This design was run with modified .lib files in place of the original ASAP7 PDK's. Gate delays, capacitances and power were changed (see the excerpt below), so these are not the results of the original ASAP7. The PDK's .lef, .gds and wire RC files are unchanged.

==> config.mk <==
export PLATFORM = asap7
export DESIGN_NAME = s_mem_rd_arbiter_flat
export DESIGN_NICKNAME = d
export VERILOG_FILES = /design/src/rtl/s_mem_rd_arbiter_if.sv /design/src/rtl/s_mem_rd_arbiter.sv /design/src/flat_wrapper.sv
export SDC_FILE = /design/constraint.sdc
export NUM_CORES = 1
export LEC_CHECK = 0
export CAP_MARGIN = 15
export CORE_AREA = 1.2 1.2 10.7 10.9
export CORNER = WC
export CTS_BUF_LIST = BUFx8_ASAP7_75t_R
export DETAILED_ROUTE_END_ITERATION = 8
export DIE_AREA = 0 0 11.9 12.1
export DONT_BUFFER_PORTS = 1
export PLACE_DENSITY = 0.49
export SLEW_MARGIN = 5
export SYNTH_ARGS = -nofsm -noshare
export SYNTH_HDL_FRONTEND = slang
export SYNTH_SLANG_ARGS = --single-unit
export WC_NLDM_LIB_FILES = /design/modified/asap7sc7p5t_AO_RVT_SS_nldm_211120.lib /design/modified/asap7sc7p5t_INVBUF_RVT_SS_nldm_220122.lib /design/modified/asap7sc7p5t_OA_RVT_SS_nldm_211120.lib /design/modified/asap7sc7p5t_SIMPLE_RVT_SS_nldm_211120.lib /design/modified/asap7sc7p5t_SEQ_RVT_SS_nldm_220123.lib
==> constraint.sdc <==
# times in ps, capacitances in fF
create_clock -name clk -period 777 [get_ports clk]
set_input_delay 77.7 -clock clk [delete_from_list [all_inputs] [get_ports clk]]
set_output_delay 77.7 -clock clk [all_outputs]
set_load 0.5 [all_outputs]
==> src/rtl/s_mem_rd_arbiter_if.sv <==
// s_mem_rd_arbiter_if: S memory read-port bundle shared by the EVP/EVB engines, the arbiter and the S memory.
// Defining S_ARB_PERF_EN adds the contention and forced-handover counter signals.
interface s_mem_rd_arbiter_if #(
  parameter int S_SIZE = 88,
  parameter int DATA_W = 16
);
  localparam int ADDR_W = (S_SIZE <= 1) ? 1 : $clog2(S_SIZE);
  logic [7:0]        instr;
  logic              req_evp, req_evb, gnt_evp, gnt_evb, rd_en_S, rvalid_evp, rvalid_evb, addr_err;
  logic [ADDR_W-1:0] addr_evp, addr_evb, rd_addr_S;
  logic [DATA_W-1:0] rd_data_S, rd_data;
`ifdef S_ARB_PERF_EN
  logic [15:0]       contend_cnt;
  logic [7:0]        handover_cnt;
  modport slave (
    input  instr, req_evp, addr_evp, req_evb, addr_evb, rd_data_S,
    output gnt_evp, gnt_evb, rd_en_S, rd_addr_S, rd_data, rvalid_evp, rvalid_evb, addr_err,
           contend_cnt, handover_cnt
  );
  modport master (
    output instr, req_evp, addr_evp, req_evb, addr_evb, rd_data_S,
    input  gnt_evp, gnt_evb, rd_en_S, rd_addr_S, rd_data, rvalid_evp, rvalid_evb, addr_err,
           contend_cnt, handover_cnt
  );
`else
  modport slave (
    input  instr, req_evp, addr_evp, req_evb, addr_evb, rd_data_S,
    output gnt_evp, gnt_evb, rd_en_S, rd_addr_S, rd_data, rvalid_evp, rvalid_evb, addr_err
  );
  modport master (
    output instr, req_evp, addr_evp, req_evb, addr_evb, rd_data_S,
    input  gnt_evp, gnt_evb, rd_en_S, rd_addr_S, rd_data, rvalid_evp, rvalid_evb, addr_err
  );
`endif
endinterface

==> src/rtl/s_mem_rd_arbiter.sv <==
// s_mem_rd_arbiter: round-robin, burst-limited sharing of the S memory read port between EVP and EVB.
// Defining S_ARB_PERF_EN adds saturating contention (16b) and forced-handover (8b) counters.
module s_mem_rd_arbiter #(
  parameter int S_SIZE    = 88,
  parameter int DATA_W    = 16,
  parameter int MAX_BURST = 16
) (
  input logic               clk,
  input logic               rst,
  s_mem_rd_arbiter_if.slave bus
);
  localparam int ADDR_W = (S_SIZE <= 1) ? 1 : $clog2(S_SIZE);
  localparam int CNT_W = $clog2(MAX_BURST + 1);
  localparam logic [7:0] I_EVP = 8'd1, I_EVB = 8'd2, I_RST = 8'd3;
  typedef enum logic [1:0] {IDLE, OWN_EVP, OWN_EVB} state_t;
  state_t            state_q, state_d;
  logic              last_q, last_d;
  logic [CNT_W-1:0]  cnt_q, cnt_d;
  logic              rd_en_q, tag_q, rv_evp_q, rv_evb_q, err_q;
  logic [ADDR_W-1:0] rd_addr_q, addr_o;
  logic              flush, cap, own_evp, own_evb, req_o, req_y, issue, in_rng, at_max, yield;
  assign flush   = bus.instr == I_RST;
  assign cap     = (bus.instr == I_EVP) || (bus.instr == I_EVB);
  assign own_evp = state_q == OWN_EVP;
  assign own_evb = state_q == OWN_EVB;
  assign req_o   = (own_evp & bus.req_evp) | (own_evb & bus.req_evb);
  assign req_y   = (own_evp & bus.req_evb) | (own_evb & bus.req_evp);
  assign addr_o  = own_evp ? bus.addr_evp : bus.addr_evb;
  assign issue   = req_o & ~flush;
  assign in_rng  = int'(addr_o) < S_SIZE;
  assign at_max  = cnt_q >= CNT_W'(MAX_BURST - 1);
  assign yield   = req_y & cap;
  // last_q=1 means EVB owned last, so EVP wins the next tie
  always_comb begin
    state_d = state_q;
    last_d  = last_q;
    cnt_d   = cnt_q;
    if (flush) begin
      state_d = IDLE;
      cnt_d   = '0;
    end else if (state_q == IDLE) begin
      if (cap && (bus.req_evp || bus.req_evb))
        state_d = (bus.req_evp && (!bus.req_evb || last_q)) ? OWN_EVP : OWN_EVB;
    end else if (!req_o || (at_max && yield)) begin
      state_d = yield ? (own_evp ? OWN_EVB : OWN_EVP) : IDLE;
      last_d  = own_evb;
      cnt_d   = '0;
    end else if (cnt_q != CNT_W'(MAX_BURST)) begin
      cnt_d = cnt_q + 1'b1;
    end
  end
  always_ff @(posedge clk or negedge rst) begin
    if (!rst) begin
      state_q   <= IDLE;
      last_q    <= 1'b1;
      cnt_q     <= '0;
      rd_en_q   <= 1'b0;
      rd_addr_q <= '0;
      tag_q     <= 1'b0;
      rv_evp_q  <= 1'b0;
      rv_evb_q  <= 1'b0;
      err_q     <= 1'b0;
    end else begin
      state_q  <= state_d;
      last_q   <= last_d;
      cnt_q    <= cnt_d;
      rd_en_q  <= issue & in_rng;
      err_q    <= issue & ~in_rng;
      rv_evp_q <= rd_en_q & ~tag_q & ~flush;
      rv_evb_q <= rd_en_q & tag_q & ~flush;
      if (issue && in_rng) begin
        rd_addr_q <= addr_o;
        tag_q     <= own_evb;
      end
    end
  end
  assign bus.gnt_evp    = own_evp;
  assign bus.gnt_evb    = own_evb;
  assign bus.rd_en_S    = rd_en_q;
  assign bus.rd_addr_S  = rd_addr_q;
  assign bus.rd_data    = DATA_W'(bus.rd_data_S);
  assign bus.rvalid_evp = rv_evp_q;
  assign bus.rvalid_evb = rv_evb_q;
  assign bus.addr_err   = err_q;
`ifdef S_ARB_PERF_EN
  logic [15:0] contend_q;
  logic [7:0]  handover_q;
  always_ff @(posedge clk or negedge rst) begin
    if (!rst) begin
      contend_q  <= '0;
      handover_q <= '0;
    end else if (flush) begin
      contend_q  <= '0;
      handover_q <= '0;
    end else begin
      if ((own_evp | own_evb) && bus.req_evp && bus.req_evb && !(&contend_q)) contend_q <= contend_q + 1'b1;
      if (req_o && at_max && yield && !(&handover_q)) handover_q <= handover_q + 1'b1;
    end
  end
  assign bus.contend_cnt  = contend_q;
  assign bus.handover_cnt = handover_q;
`endif
endmodule
==> src/flat_wrapper.sv <==
// flat-port wrapper written by rule: the top's interface ports become plain ports
module s_mem_rd_arbiter_flat 
#(
  parameter int S_SIZE    = 88,
  parameter int DATA_W    = 16,
  parameter int MAX_BURST = 16
)
  (clk, rst, bus_instr, bus_req_evp, bus_addr_evp, bus_req_evb, bus_addr_evb, bus_rd_data_S, bus_gnt_evp, bus_gnt_evb, bus_rd_en_S, bus_rd_addr_S, bus_rd_data, bus_rvalid_evp, bus_rvalid_evb, bus_addr_err);
  s_mem_rd_arbiter_if #(.S_SIZE(S_SIZE), .DATA_W(DATA_W)) bus_i ();
  input logic clk;
  input logic rst;
  input wire logic [$bits(bus_i.instr)-1:0] bus_instr;
  input wire logic [$bits(bus_i.req_evp)-1:0] bus_req_evp;
  input wire logic [$bits(bus_i.addr_evp)-1:0] bus_addr_evp;
  input wire logic [$bits(bus_i.req_evb)-1:0] bus_req_evb;
  input wire logic [$bits(bus_i.addr_evb)-1:0] bus_addr_evb;
  input wire logic [$bits(bus_i.rd_data_S)-1:0] bus_rd_data_S;
  output wire logic [$bits(bus_i.gnt_evp)-1:0] bus_gnt_evp;
  output wire logic [$bits(bus_i.gnt_evb)-1:0] bus_gnt_evb;
  output wire logic [$bits(bus_i.rd_en_S)-1:0] bus_rd_en_S;
  output wire logic [$bits(bus_i.rd_addr_S)-1:0] bus_rd_addr_S;
  output wire logic [$bits(bus_i.rd_data)-1:0] bus_rd_data;
  output wire logic [$bits(bus_i.rvalid_evp)-1:0] bus_rvalid_evp;
  output wire logic [$bits(bus_i.rvalid_evb)-1:0] bus_rvalid_evb;
  output wire logic [$bits(bus_i.addr_err)-1:0] bus_addr_err;
  assign bus_i.instr = bus_instr;
  assign bus_i.req_evp = bus_req_evp;
  assign bus_i.addr_evp = bus_addr_evp;
  assign bus_i.req_evb = bus_req_evb;
  assign bus_i.addr_evb = bus_addr_evb;
  assign bus_i.rd_data_S = bus_rd_data_S;
  assign bus_gnt_evp = bus_i.gnt_evp;
  assign bus_gnt_evb = bus_i.gnt_evb;
  assign bus_rd_en_S = bus_i.rd_en_S;
  assign bus_rd_addr_S = bus_i.rd_addr_S;
  assign bus_rd_data = bus_i.rd_data;
  assign bus_rvalid_evp = bus_i.rvalid_evp;
  assign bus_rvalid_evb = bus_i.rvalid_evb;
  assign bus_addr_err = bus_i.addr_err;
  s_mem_rd_arbiter #(.S_SIZE(S_SIZE), .DATA_W(DATA_W), .MAX_BURST(MAX_BURST)) u_core (.clk(clk), .rst(rst), .bus(bus_i));
endmodule
==> asap7_excerpts/config.mk <==
# Excerpt of asap7/config.mk
# The design's config.mk overrides what is set with ?=.
export DONT_USE_CELLS          = *x1p*_ASAP7* *xp*_ASAP7*
export DONT_USE_CELLS          += SDF* ICG*
export PLACE_DENSITY ?= 0.60
export MIN_ROUTING_LAYER       ?= M2
export MIN_CLK_ROUTING_LAYER   ?= M4
export MAX_ROUTING_LAYER       ?= M7
==> asap7_excerpts/tech.lef <==
# Excerpt of asap7/lef/asap7_tech_1x_201209.lef
LAYER M2
  TYPE ROUTING ;
  DIRECTION HORIZONTAL ;
  WIDTH 0.018 ;
  PITCH 0.045 0.036 ;
END M2
LAYER M3
  TYPE ROUTING ;
  DIRECTION VERTICAL ;
  PITCH 0.036 ;
  WIDTH 0.018 ;
END M3
LAYER M4
  TYPE ROUTING ;
  DIRECTION HORIZONTAL ;
  PITCH 0.048 ;
  WIDTH 0.024 ;
END M4
LAYER M5
  TYPE ROUTING ;
  DIRECTION VERTICAL ;
  PITCH 0.048 ;
  WIDTH 0.024 ;
END M5
LAYER M6
  TYPE ROUTING ;
  DIRECTION HORIZONTAL ;
  PITCH 0.064 ;
  WIDTH 0.032 ;
END M6
LAYER M7
  TYPE ROUTING ;
  DIRECTION VERTICAL ;
  PITCH 0.064 ;
  WIDTH 0.032 ;
  TYPE ROUTING ;
  DIRECTION VERTICAL ;
END M7
# Excerpt of asap7/lef/asap7sc7p5t_28_R_1x_220121a.lef
SITE asap7sc7p5t
  CLASS CORE ;
  SIZE 0.054 BY 0.270 ;
END asap7sc7p5t
==> asap7_excerpts/setRC.tcl <==
# Excerpt of asap7/setRC.tcl
# Resistance in kohm and capacitance in fF, per um of wire. Final timing uses extracted values instead.
set_layer_rc -layer M2 -resistance 4.62311E-02 -capacitance 1.84542E-01
set_layer_rc -layer M3 -resistance 3.63251E-02 -capacitance 1.53955E-01
set_layer_rc -layer M4 -resistance 2.03083E-02 -capacitance 1.89434E-01
set_layer_rc -layer M5 -resistance 1.93005E-02 -capacitance 1.71593E-01
set_layer_rc -layer M6 -resistance 1.18619E-02 -capacitance 1.76146E-01
set_layer_rc -layer M7 -resistance 1.25311E-02 -capacitance 1.47030E-01
set_wire_rc -signal -resistance 3.23151E-02 -capacitance 1.73323E-01
set_wire_rc -clock -resistance 5.13971E-02 -capacitance 1.44549E-01
==> asap7_excerpts/modified/cells.lib <==
/* modified .lib: these are not the original PDK's values */
/* An excerpt, not the whole library; the values are the modified ones that the flow read. It holds,
   for a selection of cell families, the type with the most total area after synthesis of run 1.
   Some cells of the worst setup path after synthesis of run 1 are included. Delay tables are given
   for some arcs of that path, cut to the rows and columns near its slews and loads. Where several
   tables fit an arc's edges, the slowest sets its delay; tables that set no delay on this path are
   left out. The other tables are samples, cut to their first index points. Units and nominal
   conditions, the same in each file, are given once. Other cells, attributes and tables are
   omitted. */
/* /design/modified/asap7sc7p5t_AO_RVT_SS_nldm_211120.lib (modified) */
library (asap7sc7p5t_AO_RVT_SS_nldm_211120) {
  delay_model : table_lookup;
  capacitive_load_unit (1,ff);
  leakage_power_unit : "1pW";
  time_unit : "1ps";
  voltage_unit : "1V";
  nom_voltage : 0.63;
  lu_table_template (delay_template_7x7_x1) {
    variable_1 : input_net_transition;
    variable_2 : total_output_net_capacitance;
  }
  power_lut_template (power_template_7x7_x1) {
    variable_1 : input_transition_time;
    variable_2 : total_output_net_capacitance;
  }
  cell (AO21x1_ASAP7_75t_R) {
    area : 0.08748;
    leakage_power () {
      value : 654.184;
    }
    pin (Y) {
      direction : output;
      function : "(A1 * A2) + (B)";
      timing () {
        related_pin : "A1";
        timing_sense : positive_unate;
        timing_type : combinational;
        cell_fall (delay_template_7x7_x1) {
          index_1 ("40, 80");
          index_2 ("0.72, 1.44, 2.88");
          values ( \
            "44.3322, 49.4868, 58.3103", \
            "54.1743, 59.5622, 68.6124" \
          );
        }
      }
      internal_power () {
        related_pin : "B";
        when : "(!A1 * !A2)";
        rise_power (power_template_7x7_x1) {
          index_1 ("5, 10, 20");
          index_2 ("0.72, 1.44");
          values ( \
            "0.0842187, 0.0869815", \
            "0.0817792, 0.0846489", \
            "0.0772939, 0.079833" \
          );
        }
      }
    }
    pin (A1) {
      direction : input;
      capacitance : 0.499071;
      rise_capacitance : 0.499071;
      fall_capacitance : 0.491848;
    }
    pin (A2) {
      direction : input;
      capacitance : 0.512404;
      rise_capacitance : 0.512174;
      fall_capacitance : 0.512404;
    }
    pin (B) {
      direction : input;
      capacitance : 0.513267;
      rise_capacitance : 0.509581;
      fall_capacitance : 0.513267;
    }
  }
}
/* /design/modified/asap7sc7p5t_INVBUF_RVT_SS_nldm_220122.lib (modified) */
library (asap7sc7p5t_INVBUF_RVT_SS_nldm_211120) {
  lu_table_template (delay_template_7x7_x1) {
    variable_1 : input_net_transition;
    variable_2 : total_output_net_capacitance;
  }
  power_lut_template (power_template_7x7_x1) {
    variable_1 : input_transition_time;
    variable_2 : total_output_net_capacitance;
  }
  cell (BUFx2_ASAP7_75t_R) {
    area : 0.0729;
    leakage_power () {
      value : 641.206;
    }
    pin (Y) {
      direction : output;
      function : "A";
      internal_power () {
        related_pin : "A";
        rise_power (power_template_7x7_x1) {
          index_1 ("5, 10, 20");
          index_2 ("1.44, 2.88, 5.76");
          values ( \
            "0.113655, 0.118832, 0.122883", \
            "0.112084, 0.117087, 0.121182", \
            "0.108627, 0.112867, 0.117189" \
          );
        }
      }
    }
    pin (A) {
      direction : input;
      capacitance : 0.349485;
      rise_capacitance : 0.349485;
      fall_capacitance : 0.349399;
    }
  }
  cell (BUFx3_ASAP7_75t_R) {
    area : 0.08748;
    pin (Y) {
      direction : output;
      function : "A";
      timing () {
        related_pin : "A";
        timing_sense : positive_unate;
        timing_type : combinational;
        cell_rise (delay_template_7x7_x1) {
          index_1 ("10, 20");
          index_2 ("1.44, 2.88");
          values ( \
            "27.3602, 31.7581", \
            "31.7574, 36.1262" \
          );
        }
      }
    }
    pin (A) {
      direction : input;
      capacitance : 0.405518;
      rise_capacitance : 0.405483;
      fall_capacitance : 0.405518;
    }
  }
  cell (INVx1_ASAP7_75t_R) {
    area : 0.04374;
    leakage_power () {
      value : 480.867;
    }
    pin (Y) {
      direction : output;
      function : "!A";
    }
    pin (A) {
      direction : input;
      capacitance : 0.607704;
      rise_capacitance : 0.607704;
      fall_capacitance : 0.607018;
    }
  }
  cell (INVx2_ASAP7_75t_R) {
    area : 0.05832;
    pin (Y) {
      direction : output;
      function : "!A";
      timing () {
        related_pin : "A";
        timing_sense : negative_unate;
        timing_type : combinational;
        cell_rise (delay_template_7x7_x1) {
          index_1 ("20, 40");
          index_2 ("2.88, 5.76, 11.52");
          values ( \
            "20.9398, 30.9622, 50.7869", \
            "28.1263, 39.0577, 58.8616" \
          );
        }
      }
    }
    pin (A) {
      direction : input;
      capacitance : 1.16483;
      rise_capacitance : 1.16483;
      fall_capacitance : 1.16303;
    }
  }
}
/* /design/modified/asap7sc7p5t_OA_RVT_SS_nldm_211120.lib (modified) */
library (asap7sc7p5t_OA_RVT_SS_nldm_211120) {
  lu_table_template (delay_template_7x7_x1) {
    variable_1 : input_net_transition;
    variable_2 : total_output_net_capacitance;
  }
  cell (OA21x2_ASAP7_75t_R) {
    area : 0.10206;
    leakage_power () {
      value : 1547.32;
    }
    pin (Y) {
      direction : output;
      function : "(A1 * B) + (A2 * B)";
    }
    pin (A1) {
      direction : input;
      capacitance : 0.400144;
      rise_capacitance : 0.396498;
      fall_capacitance : 0.400144;
    }
    pin (A2) {
      direction : input;
      capacitance : 0.423481;
      rise_capacitance : 0.423481;
      fall_capacitance : 0.422873;
    }
    pin (B) {
      direction : input;
      capacitance : 0.414654;
      rise_capacitance : 0.414654;
      fall_capacitance : 0.409927;
    }
  }
  cell (OA22x2_ASAP7_75t_R) {
    area : 0.1458;
    pin (Y) {
      direction : output;
      function : "(A1 * B1) + (A1 * B2) + (A2 * B1) + (A2 * B2)";
      timing () {
        related_pin : "B1";
        timing_sense : positive_unate;
        timing_type : combinational;
        when : "(A1 * !A2 * !B2)";
        cell_rise (delay_template_7x7_x1) {
          index_1 ("20, 40, 80");
          index_2 ("1.44, 2.88, 5.76");
          values ( \
            "39.7579, 46.1747, 57.3471", \
            "45.4952, 51.91, 63.0792", \
            "54.8897, 61.3985, 72.7114" \
          );
        }
      }
    }
    pin (A1) {
      direction : input;
      capacitance : 0.394297;
      rise_capacitance : 0.39108;
      fall_capacitance : 0.394297;
    }
    pin (A2) {
      direction : input;
      capacitance : 0.424054;
      rise_capacitance : 0.424003;
      fall_capacitance : 0.424054;
    }
    pin (B1) {
      direction : input;
      capacitance : 0.359385;
      rise_capacitance : 0.359385;
      fall_capacitance : 0.35908;
    }
    pin (B2) {
      direction : input;
      capacitance : 0.400405;
      rise_capacitance : 0.400405;
      fall_capacitance : 0.39635;
    }
  }
}
/* /design/modified/asap7sc7p5t_SIMPLE_RVT_SS_nldm_211120.lib (modified) */
library (asap7sc7p5t_SIMPLE_RVT_SS_nldm_211120) {
  lu_table_template (delay_template_7x7_x1) {
    variable_1 : input_net_transition;
    variable_2 : total_output_net_capacitance;
  }
  cell (AND3x1_ASAP7_75t_R) {
    area : 0.08748;
    leakage_power () {
      value : 919.758;
    }
    pin (Y) {
      direction : output;
      function : "(A * B * C)";
      timing () {
        related_pin : "A";
        timing_sense : positive_unate;
        timing_type : combinational;
        cell_rise (delay_template_7x7_x1) {
          index_1 ("5, 10");
          index_2 ("0.72, 1.44");
          values ( \
            "35.9229, 42.4578", \
            "37.2789, 43.7753" \
          );
        }
      }
    }
    pin (A) {
      direction : input;
      capacitance : 0.373094;
      rise_capacitance : 0.371991;
      fall_capacitance : 0.373094;
    }
    pin (B) {
      direction : input;
      capacitance : 0.34757;
      rise_capacitance : 0.34757;
      fall_capacitance : 0.341349;
    }
    pin (C) {
      direction : input;
      capacitance : 0.347033;
      rise_capacitance : 0.347033;
      fall_capacitance : 0.33961;
    }
  }
  cell (MAJx2_ASAP7_75t_R) {
    area : 0.13122;
    leakage_power () {
      value : 1345.33;
    }
    pin (Y) {
      direction : output;
      function : "(A * B) + (A * C) + (B * C)";
      timing () {
        related_pin : "A";
        timing_sense : positive_unate;
        timing_type : combinational;
        cell_rise (delay_template_7x7_x1) {
          index_1 ("5, 10, 20");
          index_2 ("1.44, 2.88");
          values ( \
            "39.6375, 46.9994", \
            "41.5442, 48.8856", \
            "45.5406, 52.8659" \
          );
        }
      }
    }
    pin (A) {
      direction : input;
      capacitance : 0.400234;
      rise_capacitance : 0.400028;
      fall_capacitance : 0.400234;
    }
    pin (B) {
      direction : input;
      capacitance : 0.753286;
      rise_capacitance : 0.747238;
      fall_capacitance : 0.753286;
    }
    pin (C) {
      direction : input;
      capacitance : 0.635487;
      rise_capacitance : 0.635487;
      fall_capacitance : 0.634258;
    }
  }
  cell (NAND2x1_ASAP7_75t_R) {
    area : 0.08748;
    leakage_power () {
      value : 703.731;
    }
    pin (Y) {
      direction : output;
      function : "(!A) + (!B)";
      timing () {
        related_pin : "A";
        timing_sense : negative_unate;
        timing_type : combinational;
        cell_rise (delay_template_7x7_x1) {
          index_1 ("5, 10");
          index_2 ("0.72, 1.44");
          values ( \
            "15.5491, 20.4795", \
            "17.257, 22.2298" \
          );
        }
      }
    }
    pin (A) {
      direction : input;
      capacitance : 0.675176;
      rise_capacitance : 0.675176;
      fall_capacitance : 0.651467;
    }
    pin (B) {
      direction : input;
      capacitance : 0.674844;
      rise_capacitance : 0.674777;
      fall_capacitance : 0.674844;
    }
  }
  cell (NOR2x1_ASAP7_75t_R) {
    area : 0.08748;
    leakage_power () {
      value : 825.043;
    }
    pin (Y) {
      direction : output;
      function : "(!A * !B)";
      timing () {
        related_pin : "A";
        timing_sense : negative_unate;
        timing_type : combinational;
        cell_rise (delay_template_7x7_x1) {
          index_1 ("5, 10");
          index_2 ("0.72, 1.44");
          values ( \
            "15.7575, 21.0121", \
            "17.6018, 22.8954" \
          );
        }
      }
    }
    pin (A) {
      direction : input;
      capacitance : 0.968411;
      rise_capacitance : 0.940485;
      fall_capacitance : 0.968411;
    }
    pin (B) {
      direction : input;
      capacitance : 0.984324;
      rise_capacitance : 0.984324;
      fall_capacitance : 0.982549;
    }
  }
  cell (OR2x2_ASAP7_75t_R) {
    area : 0.08748;
    leakage_power () {
      value : 674.95;
    }
    pin (Y) {
      direction : output;
      function : "(A) + (B)";
    }
    pin (A) {
      direction : input;
      capacitance : 0.425731;
      rise_capacitance : 0.418179;
      fall_capacitance : 0.425731;
    }
    pin (B) {
      direction : input;
      capacitance : 0.438139;
      rise_capacitance : 0.438139;
      fall_capacitance : 0.437233;
    }
  }
  cell (OR3x1_ASAP7_75t_R) {
    area : 0.08748;
    pin (Y) {
      direction : output;
      function : "(A) + (B) + (C)";
      timing () {
        related_pin : "A";
        timing_sense : positive_unate;
        timing_type : combinational;
        cell_fall (delay_template_7x7_x1) {
          index_1 ("20, 40");
          index_2 ("0.72, 1.44, 2.88");
          values ( \
            "58.7883, 66.3023, 78.5699", \
            "66.3277, 73.7951, 86.0699" \
          );
        }
      }
    }
    pin (A) {
      direction : input;
      capacitance : 0.494261;
      rise_capacitance : 0.494261;
      fall_capacitance : 0.493595;
    }
    pin (B) {
      direction : input;
      capacitance : 0.459813;
      rise_capacitance : 0.453878;
      fall_capacitance : 0.459813;
    }
    pin (C) {
      direction : input;
      capacitance : 0.460282;
      rise_capacitance : 0.452241;
      fall_capacitance : 0.460282;
    }
  }
  cell (TIEHIx1_ASAP7_75t_R) {
    area : 0.04374;
    leakage_power () {
      value : 0.552975;
    }
    pin (H) {
      direction : output;
      function : "1";
    }
  }
  cell (XOR2x2_ASAP7_75t_R) {
    area : 0.16038;
    leakage_power () {
      value : 1152.04;
    }
    pin (Y) {
      direction : output;
      function : "(A * !B) + (!A * B)";
      timing () {
        related_pin : "A";
        timing_sense : positive_unate;
        timing_type : combinational;
        when : "!B";
        cell_rise (delay_template_7x7_x1) {
          index_1 ("5, 10");
          index_2 ("1.44, 2.88, 5.76");
          values ( \
            "37.904, 44.91, 56.9812", \
            "39.5754, 46.5664, 58.6291" \
          );
        }
      }
    }
    pin (A) {
      direction : input;
      capacitance : 0.720167;
      rise_capacitance : 0.665981;
      fall_capacitance : 0.720167;
    }
    pin (B) {
      direction : input;
      capacitance : 0.765983;
      rise_capacitance : 0.765983;
      fall_capacitance : 0.759179;
    }
  }
}
/* /design/modified/asap7sc7p5t_SEQ_RVT_SS_nldm_220123.lib (modified) */
library (asap7sc7p5t_SEQ_RVT_SS_nldm_220123) {
  lu_table_template (delay_template_7x7) {
    variable_1 : input_net_transition;
    variable_2 : total_output_net_capacitance;
  }
  power_lut_template (passive_power_template_7x1) {
    variable_1 : input_transition_time;
  }
  cell (DFFASRHQNx1_ASAP7_75t_R) {
    area : 0.37908;
    leakage_power () {
      value : 1601.76;
    }
    pin (QN) {
      direction : output;
      function : "IQN";
      timing () {
        related_pin : "CLK";
        timing_sense : non_unate;
        timing_type : rising_edge;
        cell_fall (delay_template_7x7) {
          index_1 ("5, 10");
          index_2 ("0.72, 1.44");
          values ( \
            "121.321, 135.445", \
            "124.088, 138.243" \
          );
        }
      }
    }
    pin (CLK) {
      direction : input;
      capacitance : 0.316807;
      rise_capacitance : 0.316807;
      fall_capacitance : 0.316379;
      internal_power () {
        when : "(!D * !RESETN * !SETN * !QN)";
        rise_power (passive_power_template_7x1) {
          index_1 ("5, 10, 20");
          values ( \
            "0.280194, 0.278119, 0.274832" \
          );
        }
      }
    }
    pin (D) {
      direction : input;
      capacitance : 0.385302;
      rise_capacitance : 0.385302;
      fall_capacitance : 0.380836;
    }
    pin (RESETN) {
      direction : input;
      capacitance : 0.513938;
      rise_capacitance : 0.513938;
      fall_capacitance : 0.511778;
    }
    pin (SETN) {
      direction : input;
      capacitance : 0.749279;
      rise_capacitance : 0.749279;
      fall_capacitance : 0.748907;
    }
    ff (IQN,IQNN) {
      clear : "!SETN";
      clocked_on : "CLK";
      next_state : "!D";
      preset : "!RESETN";
    }
  }
}
Results with the modified .lib:
Word level (Yosys, flattened, before mapping)

Cells that the tools add are included.

Register bits: 20
Input port bits: 42
Output and inout port bits: 29
Logic and storage cells: 66

Add/subtract/negate cells: 1
$lt $le $gt $ge: 2
Equality and inequality tests: 8
Mux-type cells: 12
Bitwise operators: 18
Reduce and logical (&&, ||, !) cells: 16

Operators with widths:

| cell                | number |
|---|---|
| $mux 5              | 4 |
| $eq 8x2->1 const B  | 2 |
| $mux 2              | 7 |
| $and 1x1->1         | 12 |
| $eq 8x1->1 const B  | 1 |
| $lt 7x7->1 const B  | 1 |
| $mux 7              | 1 |
| $reduce_bool 3->1   | 2 |
| $add 5x1->5 const B | 1 |
| $ge 5x4->1 const B  | 1 |
| $ne 5x5->1 const B  | 1 |
| $logic_and 1x1->1   | 4 |
| $logic_or 1x1->1    | 4 |
| $not 1->1           | 4 |
| $reduce_and 2->1    | 2 |
| $ne 3x2->1 const B  | 1 |
| $reduce_and 3->1    | 1 |
| $eq 2x1->1 const B  | 1 |
| $eq 2x2->1 const B  | 1 |
| $logic_not 1->1     | 2 |
| $logic_not 2->1     | 1 |
| $ne 2x1->1 const B  | 1 |
| $or 1x1->1          | 2 |

Depth between registers and ports, before layout

Gate-level depths: netlist of run 1.

Depth after elaboration: 9
Mapped depth: 8
Depth with buffers taken out: 6

Worst setup path after synthesis of run 1

Ideal clock, no wire load.

Kind: reg2reg
From: reg u_core.state_q[0]
To: reg u_core.rd_addr_q[6], in the netlist u_core.bus.rd_addr_S[6]
Arrival time: 476.4 ps
Path slack: 250.4 ps
Cell stages (with the launch flop): 8
Buffers on the path: 2
Cells stage by stage: DFFASRHQNx1 -> BUFx2 -> OR3x1 -> AO21x1 -> AO21x2 -> INVx2 -> OA22x2 -> BUFx3

Cells in the longest elaborated chain, start to end: 5

RTL lines:

| what                                                               | line                   | RTL |
|---|---|---|
| from (decl)                                                        | s_mem_rd_arbiter.sv:16 | `state_t state_q, state_d;` |
| from (signal assigned)                                             | s_mem_rd_arbiter.sv:64 | `state_q <= state_d;` |
| parallel branches: the longest is 5 deep, another holds $lt 7x7->1 | n/a                    |  |
| to (signal assigned)                                               | s_mem_rd_arbiter.sv:72 | `rd_addr_q <= addr_o;` |
| to (decl)                                                          | s_mem_rd_arbiter.sv:20 | `logic [ADDR_W-1:0] rd_addr_q, addr_o;` |

Several ways; the timed one is not identified.
A chain may end at the register's enable or synchronous reset.

Worst setup path after layout of run 1

From: reg u_core.cnt_q[0]
To: reg u_core.state_q[1]

Cells in the longest elaborated chain, start to end: 5

RTL lines:

| what                        | line                   | RTL |
|---|---|---|
| from (decl)                 | s_mem_rd_arbiter.sv:18 | `logic [CNT_W-1:0] cnt_q, cnt_d;` |
| from (signal assigned)      | s_mem_rd_arbiter.sv:66 | `cnt_q <= cnt_d;` |
| $ge 5x4->1                  | s_mem_rd_arbiter.sv:31 | `assign at_max = cnt_q >= CNT_W'(MAX_BURST - 1);` |
| $logic_and 1x1->1           | s_mem_rd_arbiter.sv:44 | `end else if (!req_o \|\| (at_max && yield)) begin` |
| $logic_or 1x1->1            | s_mem_rd_arbiter.sv:44 |  |
| $reduce_bool 3->1 (no line) | n/a                    |  |
| $reduce_and 2->1 (no line)  | n/a                    |  |

No other way between the ends.

The excerpt's cells in the synthesized netlist of run 1

Cells by type:

| cell             | number | total area (um^2) |
|---|---|---|
| DFFASRHQNx1      | 20     | 7.582 |
| BUFx2            | 22     | 1.604 |
| AO21x1           | 14     | 1.225 |
| INVx1            | 25     | 1.094 |
| AND3x1           | 11     | 0.962 |
| OR2x2            | 10     | 0.875 |
| OA21x2           | 8      | 0.816 |
| BUFx3            | 9      | 0.787 |
| OR3x1            | 9      | 0.787 |
| NAND2x1          | 4      | 0.350 |
| NOR2x1           | 4      | 0.350 |
| XOR2x2           | 1      | 0.160 |
| OA22x2           | 1      | 0.146 |
| MAJx2            | 1      | 0.131 |
| INVx2            | 1      | 0.058 |
| TIEHIx1          | 1      | 0.044 |
| other types (15) | 39     | 4.943 |
| all cells        | 180    | 21.914 |

Cell delays on the worst setup path before layout of run 1

Ideal clock, no wire load.

Kind: reg2reg
Launch clock arrival: 0.0 ps

Arc by arc:

| cell        | timing arc | edges      | slew at the input (ps) | output load (fF) | cell delay (ps) | arrival at the output (ps) |
|---|---|---|---|---|---|---|
| DFFASRHQNx1 | CLK->QN    | rise->fall | 0.0                    | 1.31             | 130.1           | 130.1 |
| BUFx2       | A->Y       | fall->fall | 65.0                   | 5.11             | 67.9            | 198.0 |
| OR3x1       | A->Y       | fall->fall | 39.5                   | 2.14             | 79.6            | 277.6 |
| AO21x1      | A1->Y      | fall->fall | 44.8                   | 0.91             | 46.9            | 324.4 |
| AO21x2      | B->Y       | fall->fall | 20.2                   | 4.09             | 56.8            | 381.2 |
| INVx2       | A->Y       | fall->rise | 34.1                   | 3.80             | 29.4            | 410.6 |
| OA22x2      | B1->Y      | rise->rise | 37.2                   | 0.41             | 40.1            | 450.7 |
| BUFx3       | A->Y       | rise->rise | 13.6                   | 0.39             | 25.7            | 476.4 |

Arrival time: 476.4 ps
Required time: 726.8 ps
Path slack: 250.4 ps

Results with the modified .lib:
==> key figures, run 1 <==
Run status
  • Outcome: complete, no violations

Layout
  • Diodes inserted: 0
  • Fraction of layout cells with a size suffix above 1: 24.71%
  • Fin util: 25.89%
  • Syn-to-layout area delta: 5.521%
  • Design area: 23.12 um2
  • Post-layout net count: 217
  • Final Non-Filler Cells: 244
  • FILL cells: 441

Timing
  • Skew final: 2.185 ps
  • Hold Fails Final Rpt: 0
  • FMAX: 1.848 GHz
  • Pins Over Slew Limit: 0
  • Worst-Margin Slew: roughly 130 ps
  • Final period util: 69.65%
  • Max_slew headroom: around three fifths
  • Setup violations, final: 0
  • RSZ-0062 raised after global routing: false
  • Setup TNS: 0 ps
  • Fin crit period: approximately 540 ps

Synth
  • Mean post-synth cell area: 0.1217 um2
  • Synth warn: 1
  • Post-synth top cells: INVx1 (25), BUFx2 (22), DFFASRHQNx1 (20)
  • Most frequent cell after synthesis: INVx1
  • Post-Syn Instances: 180
  • Seq cells post-synth: 20
  • Synth top area cells: DFFASRHQNx1 (35%), BUFx2 (7.3%), AO21x1 (5.6%)
  • Post-synthesis cell type count: 31
  • Post-synth top area share: 34.60%
  • Synth area leader: DFFASRHQNx1
  • Part of the Yosys area used for sequential elements: 34.60%
  • Primary FF master, synth: DFFASRHQNx1
  • FFs w/ async S/R, synth: 100.0%
  • Synthesized area: 21.91 um2

Clocking
  • CTS tree: done
  • Clk sinks: 20
  • CTS H-tree depth: 1
  • Clock buffer depth: 2
  • Worst-path clk slew: 25 ps
  • Total CTS buffers: 3
  • Clock Latency Late Sink: 73 ps
  • Clock Root Buffer: BUFx8
  • Post-CTS resize count: 0

Worst hold path
  • Hold Path Class: input pin to async pin

Die
  • Die area: 144.0 um2
  • Site Rows: 35
  • Io pins: 71
  • Chip height: approximately 12 um
  • Starting density of the core: 24.54%
  • Die X: 11.90 um
  • Core Area: 89.30 um2

Detailed routing
  • Routed M2 length: between 150 and 200 um
  • Drc violations: 0
  • Vias: 1462
  • ANT nets after route: 0
  • M3 Wirelength: 175 um
  • DR vias/cell: 5.992
  • WL per Instance: 1.787 um
  • Pre-antenna DRT Iters: 2
  • WL M4: 68 um
  • Post-Route WL: between 400 and 500 um
  • 1st-iter DRT viols: 34

Pwr
  • Static leakage: 99.97 nW
  • Pwr/cell area: around 5500 nW/um2
  • Final Power: 0.1268 mW
  • VDD IR-drop max: 1320 uV

Job
  • Max Cap Viol: 0

Place
  • HPWL after DPL: 339.9 um
  • Area after DPL: 22.39 um2
  • Placed Cells: 238
  • I/O Buffers: 0
  • GP Congestion: 0.5018

GRT
  • Maximum number of pins on one net before global-route repair: 21
  • Total GRT Usage: 3.672%
  • First-pass GRT wire length: between 600 and 700 um
  • Vias in the first global route: 1310
  • GRT overflow: 0

Worst setup path
  • Top delay family on crit path: flip-flops
  • Critical Path Sink Type: flop
  • Critical R2R Launch: u_core.cnt_q[0]$_DFFE_PN0P_
  • Most used cell, CP: AO31x2
  • Worst Path Required: 812 ps
  • WP depth: 6
  • Critical path class: flop to flop
  • CP Cell Sequence: OR4x1 > AO31x2 > AO31x2 > AND2x2 > AOI21x1 > AO21x1
  • Worst EP arrival: 576 ps
  • Slowest CP cell: DFFASRHQNx1
  • Worst r2r path cells: 6
  • CP startpoint kind: flop
  • CP bufs+invs: 0
  • Max incr delay on CP: about 180 ps
  • R2R setup slack: 236 ps
  • Crit-path max FO: 6
  • Worst r2r dst: u_core.state_q[1]$_DFFE_PN0P_
==> layer usage <==
metal | vias up | track usage (%)
M6 | 0 | 0.1786
M3 | 75 | 5.870
M4 | 34 | 2.521
M1 | 548 | -
M2 | 795 | 8.742
M7 | - | 0
M5 | 10 | 1.071
==> repair_timing <==
item / 4_1_cts / 5_1_grt
hold endpoints to repair: 20 / 0
hold buffers: 2 / 0
setup buffers: 0 / 0
==> report_power, final <==
part | switching [mW] | leakage (nW) | internal, mW | total, mW
Combinational | 0.0302 | 78.6 | 0.0330 | 0.0633
Sequential | 0.00395 | 17.5 | 0.0441 | 0.0480
Clock | 0.00663 | 3.85 | 0.00879 | 0.0154
==> worst max path at each step <==
stage	endpoint	startpoint	slack (ps)
floorplan	u_core.bus.rd_addr_S[6]$_DFFE_PN0P_	u_core.state_q[0]$_DFFE_PN0P_	250
global placement	u_core.state_q[0]$_DFFE_PN0P_	u_core.cnt_q[0]$_DFFE_PN0P_	237
detailed placement	u_core.state_q[0]$_DFFE_PN0P_	u_core.cnt_q[0]$_DFFE_PN0P_	234
CTS	u_core.state_q[1]$_DFFE_PN0P_	u_core.cnt_q[0]$_DFFE_PN0P_	236
global route	u_core.cnt_q[4]$_DFFE_PN0P_	u_core.state_q[0]$_DFFE_PN0P_	220
finish	u_core.state_q[1]$_DFFE_PN0P_	u_core.cnt_q[0]$_DFFE_PN0P_	236
==> final cells by class <==
| cell class | instances | area (um2) | share of cell area [%] |
|---|---|---|---|
| Tie cell | 20 | 0.8748 | 3.783 |
| Timing Repair Buffer | 4 | 0.4374 | 1.892 |
| Clock buffer | 3 | 0.5249 | 2.270 |
| Multi-Input combinational cell | 99 | 10.37 | 44.83 |
| Tap cell | 70 | 2.041 | 8.827 |
| Sequential cell | 20 | 7.582 | 32.79 |
| Inverter | 27 | 1.239 | 5.359 |
| Clock inverter | 1 | 0.05832 | 0.2522 |
==> cells by family after synthesis <==
kind of cell | after synthesis | synth area share (%)
adder cells (fa/ha/maj) | 1 | 0.5988
AND/OR/NAND/NOR | 53 | 22.49
other | 1 | 0.1996
XOR/XNOR | 1 | 0.7319
buffers and inverters | 60 | 17.90
AO/OA/AOI/OAI | 44 | 23.49
flip-flops | 20 | 34.60
==> flip-flops by register name, indices dropped and copies added, names as in the netlist <==
| register | cells |
|---|---|
| u_core.bus.rd_en_S | 1 |
| u_core.bus.rvalid_evb | 1 |
| u_core.bus.rvalid_evp | 1 |
| u_core.tag_q | 1 |
| u_core.bus.rd_addr_S | 7 |
| u_core.bus.addr_err | 1 |
| u_core.state_q | 2 |
| u_core.last_q | 1 |
| u_core.cnt_q | 5 |
==> metrics by stage <==
stage	setup slack, ps	hold WS (ps)
6_report	235.9	26.87
5_1_grt	220.5	34.08
4_1_cts	236.1	28.27
3_5_place_dp	233.5	15.39
3_3_place_gp	237.5	15.40
2_1_floorplan	250.4	13.01
==> cell usage in the layout (no fill, tap or decap) <==
| cell type | n |
|---|---|
| OA211x2 | 3 |
| AND4x1 | 3 |
| TIEHIx1 | 20 |
| AND5x1 | 2 |
| BUFx2 | 2 |
| OA21x2 | 8 |
| DFFASRHQNx1 | 20 |
| NOR3x1 | 2 |
| OR4x1 | 3 |
| BUFx6f | 2 |
| OAI22x1 | 2 |
| INVx4 | 1 |
| AND2x2 | 5 |
| INVx1 | 25 |
| BUFx8 | 3 |
| AND3x1 | 11 |
| OR3x1 | 9 |
| AO21x2 | 1 |
| OA22x2 | 1 |
| AO22x1 | 4 |
| NAND2x1 | 4 |
| AO21x1 | 14 |
| XOR2x2 | 1 |
| AO31x2 | 3 |
| NOR2x1 | 4 |
| MAJx2 | 1 |
| OR2x2 | 10 |
| INVx2 | 2 |
| AO221x1 | 2 |
| AOI21x1 | 5 |
| OAI21x1 | 1 |
(Power assumes the default switching activity.)
==> run 2, diff against run 1 <==
PLACE_DENSITY = 0.5   (was 0.49)
clock period = 495 ps   (was 777 ps; I/O delays follow)
Results with the modified .lib:
==> run 2 against run 1 <==
The run now ends with negative hold slack, negative setup slack unresolved. Worst hold slack got worse by 29 ps. Critical path depth stayed put. Register-to-register slack worse by 260 ps. Combinational power increased by 93%. Final cell count rose by 6.1%. Clock power up 60%. Clock skew is 0.21 ps lower. Clock-buffer cell count unchanged. Maximum frequency rose by 4.0%. Total power rose by 74%. Sequential cell count stayed put. Via count grew 2.1%. Largest power group unchanged.
==> key figures, run 2 (same netlist as run 1, synthesis figures left out) <==
Worst hold path
  • Hold Path Class: input pin to async pin

Place
  • Placed Cells: 246 (+3.4%)
  • GP Congestion: 0.5006 (-0.24%)
  • I/O Buffers: 0 (unchanged)
  • HPWL after DPL: 356.2 um (+4.8%)

Detailed routing
  • Post-Route WL: 463 um (+6.2%)
  • Pre-antenna DRT Iters: 2 (unchanged)
  • WL M4: 63 um (-7.4%)
  • ANT nets after route: 0 (unchanged)
  • M3 Wirelength: 185 um (+5.7%)
  • WL per Instance: 1.788 um (about the same)
  • Vias: 1493 (+2.1%)
  • Drc violations: 0 (unchanged)
  • Routed M2 length: 198 um (+14%)
  • 1st-iter DRT viols: 47 (+38%)
  • DR vias/cell: 5.764 (-3.8%)

Timing
  • RSZ-0062 raised after global routing: true
  • Setup WS post-layout: -25.36 ps (-261.2 ps)
  • Hold Slack: -1.766 ps (-28.63 ps)
  • Pins Over Slew Limit: 0 (unchanged)
  • Worst-Margin Slew: 132.9 ps (-1.335 ps)
  • Setup violations, final: 16 (+16)
  • Max_slew headroom: 58.46% (+0.42 points)
  • FMAX: 1.922 GHz (+4.0%)
  • Skew final: 1.977 ps (-0.2073 ps)
  • Final period util: 105.1% (+35 points)
  • Hold Fails Final Rpt: 11 (+11)
  • Fin crit period: 520.4 ps (-20.79 ps)

Layout
  • Syn-to-layout area delta: 15.77%
  • Seq. cell area: 7.582 um2 (unchanged)
  • Final Non-Filler Cells: 259 (+6.1%)
  • Most frequent cells in the layout: INVx1 (24), DFFASRHQNx1 (20), TIEHIx1 (20)
  • Diodes inserted: 0 (unchanged)
  • Fraction of layout cells with a size suffix above 1: 31.22% (+6.5 points)
  • Post-layout net count: 232 (+6.9%)
  • Footprint of the multi-input gates: 10.63 um2 (+2.5%)
  • Max reg flops: 7 (unchanged)
  • FILL cells: 443 (+0.45%)
  • Commonest non-fill, non-tap cell in the layout: INVx1

Die
  • Io pins: 71 (unchanged)
  • Core Area: 89.30 um2 (unchanged)
  • Site Rows: 35 (unchanged)
  • Starting density of the core: 24.54% (unchanged)
  • Die X: 11.90 um (unchanged)
  • Chip height: 12.10 um (unchanged)
  • Die area: 144.0 um2 (unchanged)

GRT
  • Vias in the first global route: 1387 (+5.9%)
  • Total GRT Usage: 3.974% (+0.30 points)
  • Maximum number of pins on one net before global-route repair: 21 (unchanged)
  • M2 usage: 9.435% (+0.69 points)
  • First-pass GRT wire length: 726 um (+9.7%)
  • GRT overflow: 0 (unchanged)
  • M4 usage: 2.323% (-0.20 points)
  • Most Crowded Layer GR: M2
  • M3 global-route usage: 6.643% (+0.77 points)

Worst setup path
  • Worst EP arrival: 554 ps (-22 ps)
  • Crit-path max FO: 6 (unchanged)
  • Worst r2r dst: u_core.bus.rd_addr_S[5]$_DFFE_PN0P_
  • Critical R2R Launch: u_core.state_q[0]$_DFFE_PN0P_
  • Worst r2r path cells: 6 (unchanged)
  • CP startpoint kind: flop
  • Critical path class: flop to flop
  • R2R setup slack: -25 ps (-261 ps)
  • Worst Path Required: 529 ps (-283 ps)
  • Critical Path Sink Type: flop
  • Setup crit start: u_core.state_q[0]$_DFFE_PN0P_

Pwr
  • Pwr/cell area: 8719 nW/um2 (+59%)
  • Final Power: 0.2212 mW (+74%)
  • VDD IR-drop max: 2304 uV (+74%)
  • Static leakage: 122.5 nW (+23%)

Clocking
  • CTS H-tree depth: 1 (unchanged)
  • Clock buffer depth: 2 (unchanged)
  • Worst-path clk slew: 26 ps (about the same)
  • Clock Latency Late Sink: 73 ps (about the same)
  • Total CTS buffers: 3 (unchanged)
  • CTS tree: done
  • Clock Root Buffer: BUFx8
  • Clk sinks: 20 (unchanged)

Run status
  • Violated checks: negative hold slack, negative setup slack
  • Outcome: finished with violations

Job
  • Max Cap Viol: 0 (unchanged)
-- run 2: critical path: stages (launching register included) --
cell	delay (ps)
DFFASRHQNx1	154
BUFx6f	54
OA211x2	53
OR4x1	88
AO21x2	65
INVx2	28
OA21x2	38
-- run 2: cell type report --
class	count	share of cell area, %
timing repair inverter	1	0.2299
multi-input combinational	100	41.90
clock buffer	3	2.069
sequential	20	29.89
tap	70	8.046
clock inverter	1	0.2299
timing repair buffer	17	9.195
inverter	27	5.000
tie	20	3.448
-- run 2: power by group --
group	leakage (nW)	internal [mW]	switching, mW	total (mW)
registers	17.5	0.0692	0.00524	0.0744
logic	101	0.0688	0.0532	0.122
clock network	3.85	0.0138	0.0109	0.0247
total	122	0.152	0.0693	0.221
-- run 2: worst max-delay path by stage --
stage	to	depth (start not counted)
after detailed placement	u_core.bus.rd_addr_S[1]$_DFFE_PN0P_	6
after floorplan	u_core.bus.rd_addr_S[6]$_DFFE_PN0P_	7
after global placement	u_core.bus.rd_addr_S[1]$_DFFE_PN0P_	6
final	u_core.bus.rd_addr_S[5]$_DFFE_PN0P_	6
after global routing	u_core.bus.rd_addr_S[5]$_DFFE_PN0P_	6
after CTS	u_core.bus.rd_addr_S[0]$_DFFE_PN0P_	6
-- run 2: repair_timing --
item | in CTS | in global routing
cloned | 2 | 0
endpoints found under the setup margin | 17 | 17
resized for setup | 5 | 0
pin swaps | 11 | 4
hold endpoints to repair | 20 | 0
hold buffers | 2 | 0
setup buffers | 4 | 1
-- run 2: metrics by stage --
stage	cell area, um2	util, %	worst slack, ps	setup TNS (ps)
2_1_floorplan	22.85	-	-22.88	-202.7
3_3_place_gp	23.62	26.45	-33.07	-333.4
3_5_place_dp	23.62	26.45	-33.09	-380.6
4_1_cts	25.22	28.24	-29.54	-271.5
5_1_grt	25.37	28.41	-37.49	-470.8
6_report	25.37	28.41	-25.36	-240.8
-- run 2: per-layer routing --
layer / up-vias / share of wire (%)
M6: 0 / 0
M4: 39 / 14
M5: 2 / 3.5
M1: 580 / -
M7: - / 0
M2: 798 / 43
M3: 74 / 40
